## src/rtl/adc_event_sequencer.sv

```systemverilog
// ADC event sequencer: captures triggered events into an external sample buffer, then streams them out channel by channel.
// Optional header word per event is enabled with the ADC_EVT_HEADER_EN macro.
//
// state     | meaning
// ----------+---------------------------------------------------------------
// S_IDLE    | waiting for an enabled trigger with a non-zero sample count
// S_CAPTURE | writing n_lat samples to the buffer, addresses 0..n_lat-1
// S_READOUT | issuing sample-major buffer reads into the 2-entry skid buffer
// S_FLUSH   | all reads issued; draining the skid buffer up to the last word
module adc_event_sequencer #(
   parameter int NCH     = 64,
   parameter int NSAMP_W = 8,
   parameter int CNT_W   = 16,
   localparam int CH_W   = $clog2(NCH),
   localparam int RD_W   = NSAMP_W + CH_W
) (
   input  logic               adc_clk,
   input  logic               rst_n,
   input  logic               trigger_i,
   input  logic               cfg_enable_i,
   input  logic [NSAMP_W-1:0] cfg_nsamples_i,
   output logic               buf_wr_en_o,
   output logic [NSAMP_W-1:0] buf_wr_addr_o,
   output logic               buf_rd_en_o,
   output logic [RD_W-1:0]    buf_rd_addr_o,
   input  logic [11:0]        buf_rd_data_i,
   output logic [15:0]        out_data_o,
   output logic               out_valid_o,
   input  logic               out_ready_i,
   output logic               out_last_o,
   output logic               busy_o,
   output logic [CNT_W-1:0]   evt_cnt_o,
   output logic [CNT_W-1:0]   trig_lost_o
);

   typedef enum logic [1:0] {
      S_IDLE,
      S_CAPTURE,
      S_READOUT,
      S_FLUSH
   } state_t;

   state_t state_q, state_d;

   logic [NSAMP_W-1:0] n_lat_q;
   logic [NSAMP_W-1:0] n_last;
   logic               wr_en_q;
   logic [NSAMP_W-1:0] wr_addr_q;
   logic [RD_W-1:0]    rd_addr_q;
   logic [RD_W-1:0]    rd_last_addr;
   logic               rd_pend_q;
   logic               rd_last_pend_q;
   logic [1:0]         sk_cnt_q;
   logic [11:0]        sk_data0_q, sk_data1_q;
   logic               sk_last0_q, sk_last1_q;
   logic [CNT_W-1:0]   evt_cnt_q;
   logic [CNT_W-1:0]   trig_lost_q;

   logic accept;
   logic capture_done;
   logic skid_block;
   logic rd_en;
   logic rd_final;
   logic pop;
   logic done;
   logic hdr_pend;

   assign n_last       = n_lat_q - 1'b1;
   assign rd_last_addr = {n_last, {CH_W{1'b1}}};

   assign accept       = (state_q == S_IDLE) && trigger_i && cfg_enable_i &&
                         (cfg_nsamples_i != '0);
   assign capture_done = (state_q == S_CAPTURE) && wr_en_q && (wr_addr_q == n_last);

   // A read issued now lands in the skid one cycle later, so stop early enough
   // that the in-flight word always has a free slot.
   assign skid_block = (sk_cnt_q == 2'd2) || ((sk_cnt_q == 2'd1) && !out_ready_i);
   assign rd_en      = (state_q == S_READOUT) && !hdr_pend && !skid_block;
   assign rd_final   = rd_en && (rd_addr_q == rd_last_addr);
   assign pop        = (sk_cnt_q != 2'd0) && out_ready_i && !hdr_pend;
   assign done       = (state_q == S_FLUSH) && pop && sk_last0_q;

   always_ff @(posedge adc_clk or negedge rst_n) begin
      if (!rst_n) begin
         state_q <= S_IDLE;
      end else begin
         state_q <= state_d;
      end
   end

   always_comb begin
      state_d = state_q;
      unique case (state_q)
         S_IDLE:    if (accept)       state_d = S_CAPTURE;
         S_CAPTURE: if (capture_done) state_d = S_READOUT;
         S_READOUT: if (rd_final)     state_d = S_FLUSH;
         S_FLUSH:   if (done)         state_d = S_IDLE;
         default:                     state_d = S_IDLE;
      endcase
   end

   always_ff @(posedge adc_clk or negedge rst_n) begin
      if (!rst_n) begin
         n_lat_q   <= '0;
         wr_en_q   <= 1'b0;
         wr_addr_q <= '0;
      end else if (accept) begin
         n_lat_q   <= cfg_nsamples_i;
         wr_en_q   <= 1'b1;
         wr_addr_q <= '0;
      end else if (capture_done) begin
         wr_en_q   <= 1'b0;
         wr_addr_q <= '0;
      end else if (wr_en_q) begin
         wr_addr_q <= wr_addr_q + 1'b1;
      end
   end

   always_ff @(posedge adc_clk or negedge rst_n) begin
      if (!rst_n) begin
         rd_addr_q      <= '0;
         rd_pend_q      <= 1'b0;
         rd_last_pend_q <= 1'b0;
      end else begin
         rd_pend_q      <= rd_en;
         rd_last_pend_q <= rd_final;
         if (capture_done || rd_final) begin
            rd_addr_q <= '0;
         end else if (rd_en) begin
            rd_addr_q <= rd_addr_q + 1'b1;
         end
      end
   end

   // Skid buffer: entry 0 is the head presented on the stream.
   always_ff @(posedge adc_clk or negedge rst_n) begin
      if (!rst_n) begin
         sk_cnt_q   <= 2'd0;
         sk_data0_q <= '0;
         sk_data1_q <= '0;
         sk_last0_q <= 1'b0;
         sk_last1_q <= 1'b0;
      end else begin
         unique case ({rd_pend_q, pop})
            2'b10: begin
               if (sk_cnt_q == 2'd0) begin
                  sk_data0_q <= buf_rd_data_i;
                  sk_last0_q <= rd_last_pend_q;
               end else begin
                  sk_data1_q <= buf_rd_data_i;
                  sk_last1_q <= rd_last_pend_q;
               end
               sk_cnt_q <= sk_cnt_q + 2'd1;
            end
            2'b01: begin
               sk_data0_q <= sk_data1_q;
               sk_last0_q <= sk_last1_q;
               sk_cnt_q   <= sk_cnt_q - 2'd1;
            end
            2'b11: begin
               if (sk_cnt_q == 2'd1) begin
                  sk_data0_q <= buf_rd_data_i;
                  sk_last0_q <= rd_last_pend_q;
               end else begin
                  sk_data0_q <= sk_data1_q;
                  sk_last0_q <= sk_last1_q;
                  sk_data1_q <= buf_rd_data_i;
                  sk_last1_q <= rd_last_pend_q;
               end
            end
            default: ;
         endcase
      end
   end

   always_ff @(posedge adc_clk or negedge rst_n) begin
      if (!rst_n) begin
         evt_cnt_q   <= '0;
         trig_lost_q <= '0;
      end else begin
         if (done) begin
            evt_cnt_q <= evt_cnt_q + 1'b1;
         end
         if (trigger_i && (state_q != S_IDLE) && (trig_lost_q != '1)) begin
            trig_lost_q <= trig_lost_q + 1'b1;
         end
      end
   end

`ifdef ADC_EVT_HEADER_EN
   logic        hdr_pend_q;
   logic [11:0] hdr_cnt;

   assign hdr_pend = hdr_pend_q;
   assign hdr_cnt  = 12'(evt_cnt_q);

   always_ff @(posedge adc_clk or negedge rst_n) begin
      if (!rst_n) begin
         hdr_pend_q <= 1'b0;
      end else if (capture_done) begin
         hdr_pend_q <= 1'b1;
      end else if (out_ready_i) begin
         hdr_pend_q <= 1'b0;
      end
   end

   assign out_data_o  = hdr_pend ? {4'hA, hdr_cnt} : {4'h0, sk_data0_q};
`else
   assign hdr_pend    = 1'b0;
   assign out_data_o  = {4'h0, sk_data0_q};
`endif

   assign out_valid_o   = hdr_pend || (sk_cnt_q != 2'd0);
   assign out_last_o    = !hdr_pend && (sk_cnt_q != 2'd0) && sk_last0_q;
   assign buf_wr_en_o   = wr_en_q;
   assign buf_wr_addr_o = wr_addr_q;
   assign buf_rd_en_o   = rd_en;
   assign buf_rd_addr_o = rd_addr_q;
   assign busy_o        = (state_q != S_IDLE);
   assign evt_cnt_o     = evt_cnt_q;
   assign trig_lost_o   = trig_lost_q;

endmodule

```

## config.mk

```make
export PLATFORM = ihp-sg13g2
export DESIGN_NAME = adc_event_sequencer
export DESIGN_NICKNAME = d
export VERILOG_FILES = /design/src/rtl/adc_event_sequencer.sv
export SDC_FILE = /design/constraint.sdc
export NUM_CORES = 1
export LEC_CHECK = 0
export ABC_AREA = 1
export BUFFER_PORTS_ARGS = -buffer_cell sg13g2_buf_2
export CAP_MARGIN = 15
export CORE_MARGIN = 30
export CORE_UTILIZATION = 35
export CTS_CLUSTER_SIZE = 5
export DETAILED_ROUTE_END_ITERATION = 6
export GPL_TIMING_DRIVEN = 0
export PLACE_DENSITY = 0.54
export SLEW_MARGIN = 15
export SYNTH_ARGS = -nofsm -noshare
export SYNTH_HDL_FRONTEND = slang
export SYNTH_SLANG_ARGS = --single-unit
```

## constraint.sdc

```tcl
create_clock -name adc_clk -period 4.6 [get_ports adc_clk]
set_input_delay 0.69 -clock adc_clk [delete_from_list [all_inputs] [get_ports adc_clk]]
set_output_delay 0.69 -clock adc_clk [all_outputs]
set_load 0.05 [all_outputs]
```

After elaboration in Yosys (flattened, before gate mapping)
Cells that the tools add are included.

Register bits: 95. Bits of input ports: 25. Output and inout port bits: 75. Word-level logic and storage cells: 96.

$add $sub $neg: 7. Eq/ne operators: 18. Mux-type cells: 25. Reductions and logical operators: 32.

Operator list (number): 2-to-1 mux 12 bit (4); case mux 12 bit (3 select lines) (1); adder 16 x 1 -> 16 bit (second input constant) (2); 2-to-1 mux 14 bit (2); 2-to-1 mux 8 bit (3); case mux 12 bit (2 select lines) (1); != test 16 bit (second input constant) (1); adder 14 x 1 -> 14 bit (second input constant) (1); equality test 14 bit (1); logical AND 1 bit (14); != test 2 bit (second input constant) (7); nonzero test 2 bit (6); equality test 2 bit (second input constant) (5); adder 8 x 1 -> 8 bit (second input constant) (1); equality test 8 bit (1); 2-to-1 mux 2 bit (4); case mux 2 bit (4 select lines) (1); nonzero test 8 bit (1); subtractor 8 x 1 -> 8 bit (second input constant) (1); equality test 2 x 1 -> 1 bit (second input constant) (3); 2-to-1 mux 1 bit (6); nonzero test 3 bit (2); logical NOT 2 bit (2); case mux 2 bit (2 select lines) (1); other kinds (9) (11).

Depth between registers and ports, before layout
Gate-level depths: netlist (run 1).

Depth in word-level cells: 8. Gate-level depth with buffers: 16. Depth with buffers taken out: 15.

Worst setup path before layout (run 1)
No wires, ideal clock.

Path kind: input-to-output. Start point: input port out_ready_i. End point: output port buf_rd_en_o. Data arrival time: 1.149 ns. Data required time: 3.910 ns. Path slack: 2.761 ns. Stages: 4. Buffers on the path: 0. Cells stage by stage: nand2_1 nand2_1 nand2_1 inv_1.

Longest elaborated chain between the ends: 5.

RTL lines: start, declared (RTL line 29) `input logic out_ready_i,`; logical NOT 1 bit (RTL line 77) `assign skid_block = (sk_cnt_q == 2'd2) || ((sk_cnt_q == 2'd1) && !out_ready_i);`; logical AND 1 bit (RTL line 77); logical OR 1 bit (RTL line 77); logical NOT 1 bit (RTL line 78) `assign rd_en = (state_q == S_READOUT) && !hdr_pend && !skid_block;`; logical AND 1 bit (RTL line 78); end, declared (RTL line 24) `output logic buf_rd_en_o,`.

No other way between the ends.

Worst setup path after layout (run 1)
Ends and elaborated chain as after synthesis.

==> run metrics, run 1 <==
status=finished with violations; failing checks=max-fanout violations; Seq/Total Area, Yosys=53.77%; number of global-route vias before repair=4214; initial antenna violation count=0; Slew headroom=90.21%; drt drc=0; Final Worst Setup Slack=2537 ps; clk buf depth=2; fill count=1485; final core utilization=43.15%; pins over their fanout limit=1; first-pass GRT wire length=27620 um; crit end category=output pin; Core ar.=24330 sq um; synth unique cells=29; Fin Clk Skew=8.103 ps; htree depth=4; die area=47200 sq um; n_taps=0; WP data required=3910 ps; Tot GR Track Use=5.140%; total grt overflow=0; fmax=0.4848 GHz; fin crit period=2063 ps; crit-path max FO=8; max cap viols=0; I/O Pins=100; Inserted Diodes=0; via count=3928; post-route ant nets=0; # Post-CTS Setup Buffers=0; routed wl Metal3=8162 um; Crit Path Class=in -> out; Syn Area/Cell=15.45 sq um; Metal4 WL post-DR=195 um; Mapped Area=8655 sq um; r2r endpoint=trig_lost_o[9]$_DFFE_PN0P_; Worst R2R Path Depth=14; share of cells above drive strength 1=18.89%; Worst-Skew Late Latency=300 ps; Yosys reg bits=95; Routed wire per std cell=25.51 um; Power Dens Cells=270.4 nW/um^2; Reg2Reg Setup Slack=2590 ps; Yosys Warn Count=1; actual slew at the worst max-slew pin=245.5 ps; Synth Instances=560; setup tns final=0 ps; cts bufs inserted=17; Final #Nets=730; TritonCTS clock tree=built; wl on Metal2=9599 um; CTS clk-pin slew, worst paths=30 ps; IO Port Bufs=95; Die Span Y=217.3 um; Hold Path Stages=1; pin count of the biggest net entering global routing=17; Post-Route WL=17960 um; RSZ-0062 raised after global routing=false; Via-to-Cell Ratio=5.580; crit share post-route=44.84%; Hold Path Class=reg -> reg; final setup vio count=0; startpoint types=primary input; launch point of the worst hold path=evt_cnt_o[15]$_DFFE_PN0P_; Static Leak=925.1 nW; Setup WS pre-CTS=2364 ps; drt pass-1 iters=4; CP arrival=1370 ps; Area Overhead vs Synth=21.28%; Starting Density=35.58%; Root Driver=buf_8; Die Width=217.3 um; CTS hold repair buffers=0; HPWL after DPL=14620 um; Fin. Hold Viols=0; Iteration-0 DRC Markers=106; VDD IR max=3.315 mV; CTS sink count=95; hold path endpoint=evt_cnt_o[15]$_DFFE_PN0P_; RD Place Congestion=0.5330; reg-to-reg startpoint=trig_lost_o[0]$_DFFE_PN0P_; Final Max Slew Viols=0; num rows=41; CTS resizes=0
==> critical path, stage by stage <==
cell and delay (ps):
buf_2 60, nand2_1 70, nand2_1 60, nand2_1 200, inv_1 120, buf_2 180
==> power breakdown <==
group / internal (mW) / total [mW] / switching [mW]
sequential: 1.35 / 1.41 / 0.0673
clock: 0.521 / 0.772 / 0.249
combinational: 0.198 / 0.653 / 0.454
==> synthesized netlist by cell type, drive strengths merged <==
| cell | count | area share [%] |
|---|---|---|
| nand2 | 106 | 9.1 |
| nand2b | 7 | 0.92 |
| tielo | 1 | 0.084 |
| mux2 | 1 | 0.21 |
| buf | 20 | 2.2 |
| nor2b | 14 | 1.5 |
| a21oi | 22 | 2.3 |
| nand4 | 3 | 0.38 |
| xor2 | 5 | 0.84 |
| o21ai | 58 | 6.1 |
| nand3 | 20 | 2.1 |
| nor3 | 27 | 3.1 |
| inv | 66 | 4.2 |
| nor2 | 70 | 6.0 |
| a21o | 1 | 0.15 |
| or2 | 1 | 0.10 |
| and2 | 1 | 0.10 |
| nor4 | 3 | 0.38 |
| xnor2 | 39 | 6.5 |
| dfrbpq | 95 | 54 |
==> state kept, by name (all words and copies together), names as in the netlist <==
register / count
buf_wr_en_o: 1
evt_cnt_o: 16
rd_pend_q: 1
sk_data1_q: 12
trig_lost_o: 16
n_lat_q: 8
rd_last_pend_q: 1
buf_wr_addr_o: 8
sk_last0_q: 1
state_q: 2
sk_last1_q: 1
sk_data0_q: 12
buf_rd_addr_o: 14
sk_cnt_q: 2
==> worst max-delay path by stage <==
stage	startpoint	to	slack, ps	cells after the start
floorplan	out_ready_i	buf_rd_en_o	2760	4
CTS	out_ready_i	buf_rd_en_o	2500	6
global placement	rst_n	sk_data0_q[0]$_DFFE_PN0P_	2430	1
global route	trig_lost_o[0]$_DFFE_PN0P_	trig_lost_o[11]$_DFFE_PN0P_	2390	14
detailed placement	out_ready_i	buf_rd_addr_o[6]$_DFFE_PN0P_	2360	12
finish	out_ready_i	buf_rd_en_o	2540	6
==> cells by family after synthesis <==
family,count (synthesis),synth area share [%]
XOR/XNOR,44,7.379
AND/OR/NAND/NOR,252,23.67
AO/OA/AOI/OAI,81,8.532
other,1,0.08386
buffers and inverters,86,6.352
flip-flops,95,53.77
multiplexers,1,0.2096
==> through the flow <==
stage	hold slack (ps)	cell area, sq um	cells	power, mW
floorplan	268.7	8676	563	1.869
global placement	270.6	9538	658	2.065
detailed placement	271.4	9742	686	2.092
CTS	279.4	10500	704	2.873
global route	290.9	10500	704	2.967
finish	277.3	10500	704	2.838
==> cell type report <==
type,count,area (sq um),area share [%]
Sequential cell,95,4654,44.34
Multi-Input combinational cell,378,3444,32.81
Timing Repair Buffer,123,1065,10.15
Clock buffer,17,749.3,7.139
Inverter,66,362.9,3.457
Buffer,20,186.9,1.780
Tie cell,4,29.03,0.2766
Clock inverter,1,5.443,0.05186
==> layer usage <==
layer / vias to the layer above / track usage [%] / share of wire [%]
Metal1: 2140 / - / -
Metal5: - / 0 / 0
Metal4: 0 / 0 / 1.1
Metal2: 1754 / 12.38 / 53
Metal3: 34 / 8.566 / 45
==> layout by cell type, fill, tap and decap left out, drive strengths merged <==
cell and count:
xor2 5, nand2b 7, nor2b 14, nand4 3, dfrbpq 95, and2 1
nand2 106, a21oi 22, o21ai 58, inv 67, nor2 70, nand3 20
buf 160, or2 1, a21o 1, mux2 1, nor4 3, xnor2 39
tielo 4, nor3 27
(Power assumes the default switching activity.)
==> run 2, diff against run 1 <==
- ABC_AREA: 1 -> 0
- clock period: 4.6 -> 2 ns (I/O delays scaled with it)
==> run 2 against run 1 <==
Effect of this change:
- the run still ends with max-fanout violations unresolved
- count of clock-buffer cells in the layout is the same
- hold slack lost 100 ps
- critical path depth up 6
- design area grew 3.5%
- largest power group unchanged
- largest cell class unchanged
==> run metrics, run 2 <==
status=finished with violations; failing checks=max-fanout violations; die area=48550 sq um; Core ar.=25380 sq um; drt drc=0; Finished Layout Cells=612; WP data required=2180 ps; IO Port Bufs=94; Area Overhead vs Synth=20.75%; Fin Clk Skew=4.722 ps; Metal4 global-route usage=0%; Worst-Skew Late Latency=300 ps; Slew headroom=87.27%; crit share post-route=89.98%; clk buf depth=2; via count=3598; Iteration-0 DRC Markers=144; TritonCTS clock tree=built; Synth Instances=465; Setup WS pre-CTS=-11.19 ps; top cell type's share of synthesized area=51.72%; Root Driver=buf_8; most common flop cell mapped by yosys=dfrbpq_1; Yosys reg bits=95; crit end category=register; fill count=1535; startpoint types=register; Post-synth top cells=95 x dfrbpq_1, 47 x mux2_1, 40 x xnor2_1; placed cell count=591; Inserted Diodes=0; CTS clk-pin slew, worst paths=30 ps; first-pass GRT wire length=27980 um; RSZ-0062 raised after global routing=false; Starting Density=35.46%; Routed wire per std cell=30.41 um; Tot GR Track Use=5.171%; Final Worst Setup Slack=200.3 ps; crit-path max FO=8; RD Place Congestion=0.5229; Fin. Hold Viols=0; Crit Path Class=reg -> reg; Top Usage Layer GRT=Metal2; Static Leak=978.7 nW; pin count of the biggest net entering global routing=17; synth unique cells=39; top cells by area, synth=dfrbpq_1 52%, mux2_1 9.5%, xnor2_1 6.5%; final setup vio count=0; Final Max Slew Viols=0; commonest cells after routing, fill and taps aside=102 x buf_2, 95 x dfrbpq_1, 52 x buf_1; fmax=0.5557 GHz; max cap viols=0; Via-to-Cell Ratio=5.879; fin crit period=1800 ps; cell with the most instances after synthesis=dfrbpq_1; GR Util Metal2=11.96%; Die Width=220.3 um; number of global-route vias before repair=3947; post-route ant nets=0; Post-Route WL=18610 um; portion of netlist area occupied by mux cells=9.921%; initial antenna violation count=0; CTS sink count=95; drt pass-1 iters=4; num rows=42; WHS=172.8 ps; share of cells above drive strength 1=23.04%; Power Dens Cells=612.5 nW/um^2; XOR/XNOR share of the synthesized area=9.518%; Seq/Total Area, Yosys=51.72%; Mapped Area=8998 sq um; total grt overflow=0; I/O Pins=100; setup tns final=0 ps; Final #Nets=638; Yosys Warn Count=1; most common cell after layout, fill and taps aside=buf_2; VDD IR max=5.722 mV; Simple-Gate Fraction of Synth Area=17.30%; pins over their fanout limit=1; Syn Area/Cell=19.35 sq um; Metal3 GRT Util=9.008%; cts bufs inserted=17; largest family of logic cells by synthesized area=simple AND/OR/NAND/NOR gates; n_taps=0; area fraction in compound gates after synthesis=4.617%; CP arrival=1980 ps; htree depth=4; Hold Path Class=in -> reg; HPWL after DPL=14700 um; top cell type by total area after synthesis=dfrbpq_1; Die Span Y=220.3 um; actual slew at the worst max-slew pin=319.3 ps
run 2: final cells by class:
cell class                 instances  area, sq um  share of cell area [%]
buffer                            37        484.4                   4.459
multi-input combinational        308         3721                   34.25
clock buffer                      17        749.3                   6.897
clock inverter                     1        5.443                 0.05010
sequential                        95         4654                   42.84
timing repair buffer             126         1090                   10.04
tie                                4        29.03                  0.2672
inverter                          24        130.6                   1.202
run 2: kinds of logic (layout without fill, tap and decap cells):
family | after synthesis | after routing
xor+xnor | 59 | 59
flops | 95 | 95
other cells | 1 | 4
mux | 49 | 49
simple gates | 158 | 158
buf+inv | 61 | 205
compound gates | 42 | 42
run 2: worst paths after layout:
check                                           from                             to  slack (ps)  cells past startpoint
setup / recovery              n_lat_q[0]$_DFFE_PN0P_  buf_rd_addr_o[11]$_DFFE_PN0P_         200                     12
hold / removal                     cfg_nsamples_i[5]         n_lat_q[5]$_DFFE_PN0P_         170                      3
setup reg to reg              n_lat_q[0]$_DFFE_PN0P_  buf_rd_addr_o[11]$_DFFE_PN0P_         200                     12
hold reg to reg            evt_cnt_o[15]$_DFFE_PN0P_      evt_cnt_o[15]$_DFFE_PN0P_         280                      1
max in group asynchronous                      rst_n      evt_cnt_o[13]$_DFFE_PN0P_         890                      5
min in group asynchronous                      rst_n     trig_lost_o[8]$_DFFE_PN0P_         530                      3
run 2: metrics by stage:
step	power, mW	instance area, sq um	utilization [%]
floorplan	4.445	9019	-
global placement	4.884	9872	38.90
detailed placement	4.929	10080	39.73
CTS	6.738	10860	42.80
global route	6.922	10860	42.81
finish	6.655	10860	42.81
run 2: worst max-delay path, stage by stage (launching register included):
cell and delay (ps):
dfrbpq_1 210, buf_16 90, buf_2 130, nor4_2 60
buf_2 100, buf_1 90, or4_2 240, a221oi_1 190
a22oi_1 120, buf_4 120, buf_16 80, buf_1 150
and2_1 100
run 2: metal layers:
metal   wire length (um)  share of wire (%)  vias to the layer above
Metal5                 0                  0                        -
Metal4                48               0.26                        0
Metal3              8996                 48                       21
Metal2              9565                 51                     1632
Metal1                 -                  -                     1945
run 2: repair_timing:
| action | CTS | global route |
|---|---|---|
| hold buffers | 0 | 0 |
| resized for setup | 0 | 2 |
| pin swaps | 1 | 0 |
| endpoints found under the setup margin | 8 | 8 |
| setup buffers | 3 | 0 |
run 2: report_power, final:
part / internal, mW / switching [mW]
Combinational: 0.643 / 0.916
Clock: 1.20 / 0.578
Sequential: 3.13 / 0.189
Total: 4.97 / 1.68
==> run 3, diff against run 2 <==
- MAX_ROUTING_LAYER: not set -> Metal4
==> run 3 against run 2 <==
Effect of this change:
- fmax down 0.61%
- clock skew down 0.60 ps
- largest cell class unchanged
- non-clock buffer count did not move
- utilization unchanged
- count of clock-buffer cells in the layout unchanged
- the run still ends with max-fanout violations unresolved
- register-to-register slack about the same
- combinational power is essentially flat
- clock power hardly changed
- flip-flop and latch count did not move
==> run metrics, run 3 (synthesis gave the netlist of run 2 again) <==
Fin Clk Skew=4.124 ps; reg-to-reg startpoint=n_lat_q[0]$_DFFE_PN0P_; num rows=42; IO Port Bufs=94; Area Overhead vs Synth=20.75%; VDD IR max=5.688 mV; Root Driver=buf_8; setup tns final=0 ps; most common cell after layout, fill and taps aside=buf_2; Power Dens Cells=612.0 nW/um^2; commonest cells after routing, fill and taps aside=102 x buf_2, 95 x dfrbpq_1, 52 x buf_1; GR Util Metal2=11.95%; die area=48550 sq um; hold path endpoint=n_lat_q[5]$_DFFE_PN0P_; pins over their fanout limit=1; I/O Pins=100; htree depth=4; failing checks=max-fanout violations; cts bufs inserted=17; Via-to-Cell Ratio=5.812; fin crit period=1811 ps; CTS hold repair buffers=0; Fin. Hold Viols=0; launch point of the worst hold path=cfg_nsamples_i[5]; TritonCTS clock tree=built; Core ar.=25380 sq um; max cap viols=0; HPWL after DPL=14700 um; Iteration-0 DRC Markers=145; Starting Density=35.46%; placed cell count=591; actual slew at the worst max-slew pin=320.1 ps; Tot GR Track Use=7.150%; Crit Path Class=reg -> reg; Routed wire per std cell=30.42 um; Hold Path Class=in -> reg; drt drc=0; pin count of the biggest net entering global routing=17; total grt overflow=0; crit end category=register; CTS sink count=95; RSZ-0062 raised after global routing=false; r2r endpoint=buf_rd_addr_o[5]$_DFFE_PN0P_; Post-Route WL=18620 um; Slew headroom=87.23%; Top Usage Layer GRT=Metal2; Static Leak=978.7 nW; RD Place Congestion=0.6508; final setup vio count=0; startpoint types=register; crit share post-route=90.53%; fmax=0.5523 GHz; Reg2Reg Setup Slack=190 ps; n_taps=0; Die Width=220.3 um; drt pass-1 iters=4; status=finished with violations; WP data required=2180 ps; post-route ant nets=0; Finished Layout Cells=612; first-pass GRT wire length=28010 um; Final #Nets=638; via count=3557; number of global-route vias before repair=3994; Inserted Diodes=0; share of cells above drive strength 1=23.04%; Die Span Y=220.3 um; clk buf depth=2; Metal3 GRT Util=9.001%; Final Max Slew Viols=0; Worst-Skew Late Latency=300 ps; Hold Path Stages=3; crit-path max FO=8; initial antenna violation count=0; Metal4 global-route usage=0%; CP arrival=2000 ps; Worst R2R Path Depth=12; CTS clk-pin slew, worst paths=30 ps
==> run 3: cell counts in the layout (fill, tap and decap cells not counted) <==
No cell type changed its count.
==> run 3: metrics by stage <==
stage	area, sq um	utilization [%]	setup slack [ps]	hold slack [ps]	total power [mW]
2_1_floorplan	9019	-	486.4	292.8	4.445
3_5_place_dp	10080	39.73	-11.19	272.8	4.929
5_1_grt	10860	42.81	66.06	163.9	6.922
6_report	10860	42.81	189.4	173.0	6.649
4_1_cts	10860	42.80	116.2	155.9	6.738
3_3_place_gp	9872	38.90	188.1	273.6	4.884
==> run 3: how the worst max path moves through the flow <==
stage                           start  cells past startpoint                      endpoint  slack (ps)
2_1_floorplan             out_ready_i                      7  buf_rd_addr_o[3]$_DFFE_PN0P_         490
4_1_cts        n_lat_q[0]$_DFFE_PN0P_                     12  buf_rd_addr_o[9]$_DFFE_PN0P_         120
6_report       n_lat_q[0]$_DFFE_PN0P_                     12  buf_rd_addr_o[5]$_DFFE_PN0P_         190
5_1_grt        n_lat_q[0]$_DFFE_PN0P_                     13  buf_rd_addr_o[8]$_DFFE_PN0P_          70
3_3_place_gp                    rst_n                      1     sk_data1_q[3]$_DFFE_PN0P_         190
3_5_place_dp   n_lat_q[0]$_DFFE_PN0P_                     12  buf_rd_addr_o[5]$_DFFE_PN0P_         -10
==> run 3: power by group <==
group	total [mW]	switching, mW	internal, mW
registers	3.32	0.189	3.13
logic	1.56	0.912	0.643
clock network	1.78	0.576	1.20
==> run 3: critical path: stages (launching register included) <==
cell	delay, ps
dfrbpq_1	210
buf_16	90
buf_2	130
nor4_2	60
buf_2	100
buf_1	100
or4_2	240
a221oi_1	190
a22oi_1	120
buf_4	120
buf_16	80
buf_1	150
and2_1	110
==> run 3: final cells by class <==
| class | instances | area, sq um |
|---|---|---|
| fillers | 1535 | 14510 |
| flip-flops and latches | 95 | 4654 |
| multi-input cells | 308 | 3721 |
| repair buffers | 126 | 1090 |
| clock buffers | 17 | 749.3 |
| plain buffers | 37 | 484.4 |
| inverters | 24 | 130.6 |
| tie cells | 4 | 29.03 |
| clock inverters | 1 | 5.443 |
==> run 3: per-layer routing <==
metal   routed length [um]  up-vias
Metal5                   0        -
Metal1                   -     1944
Metal4                  77        0
Metal3                8958       16
Metal2                9584     1597
==> run 3: what timing repair did <==
item	4_1_cts	5_1_grt
resized for setup	0	2
pin swaps	1	0
setup buffers	3	0
setup endpoints to repair	8	8
gates cloned	0	0
endpoints found under the hold margin	0	0
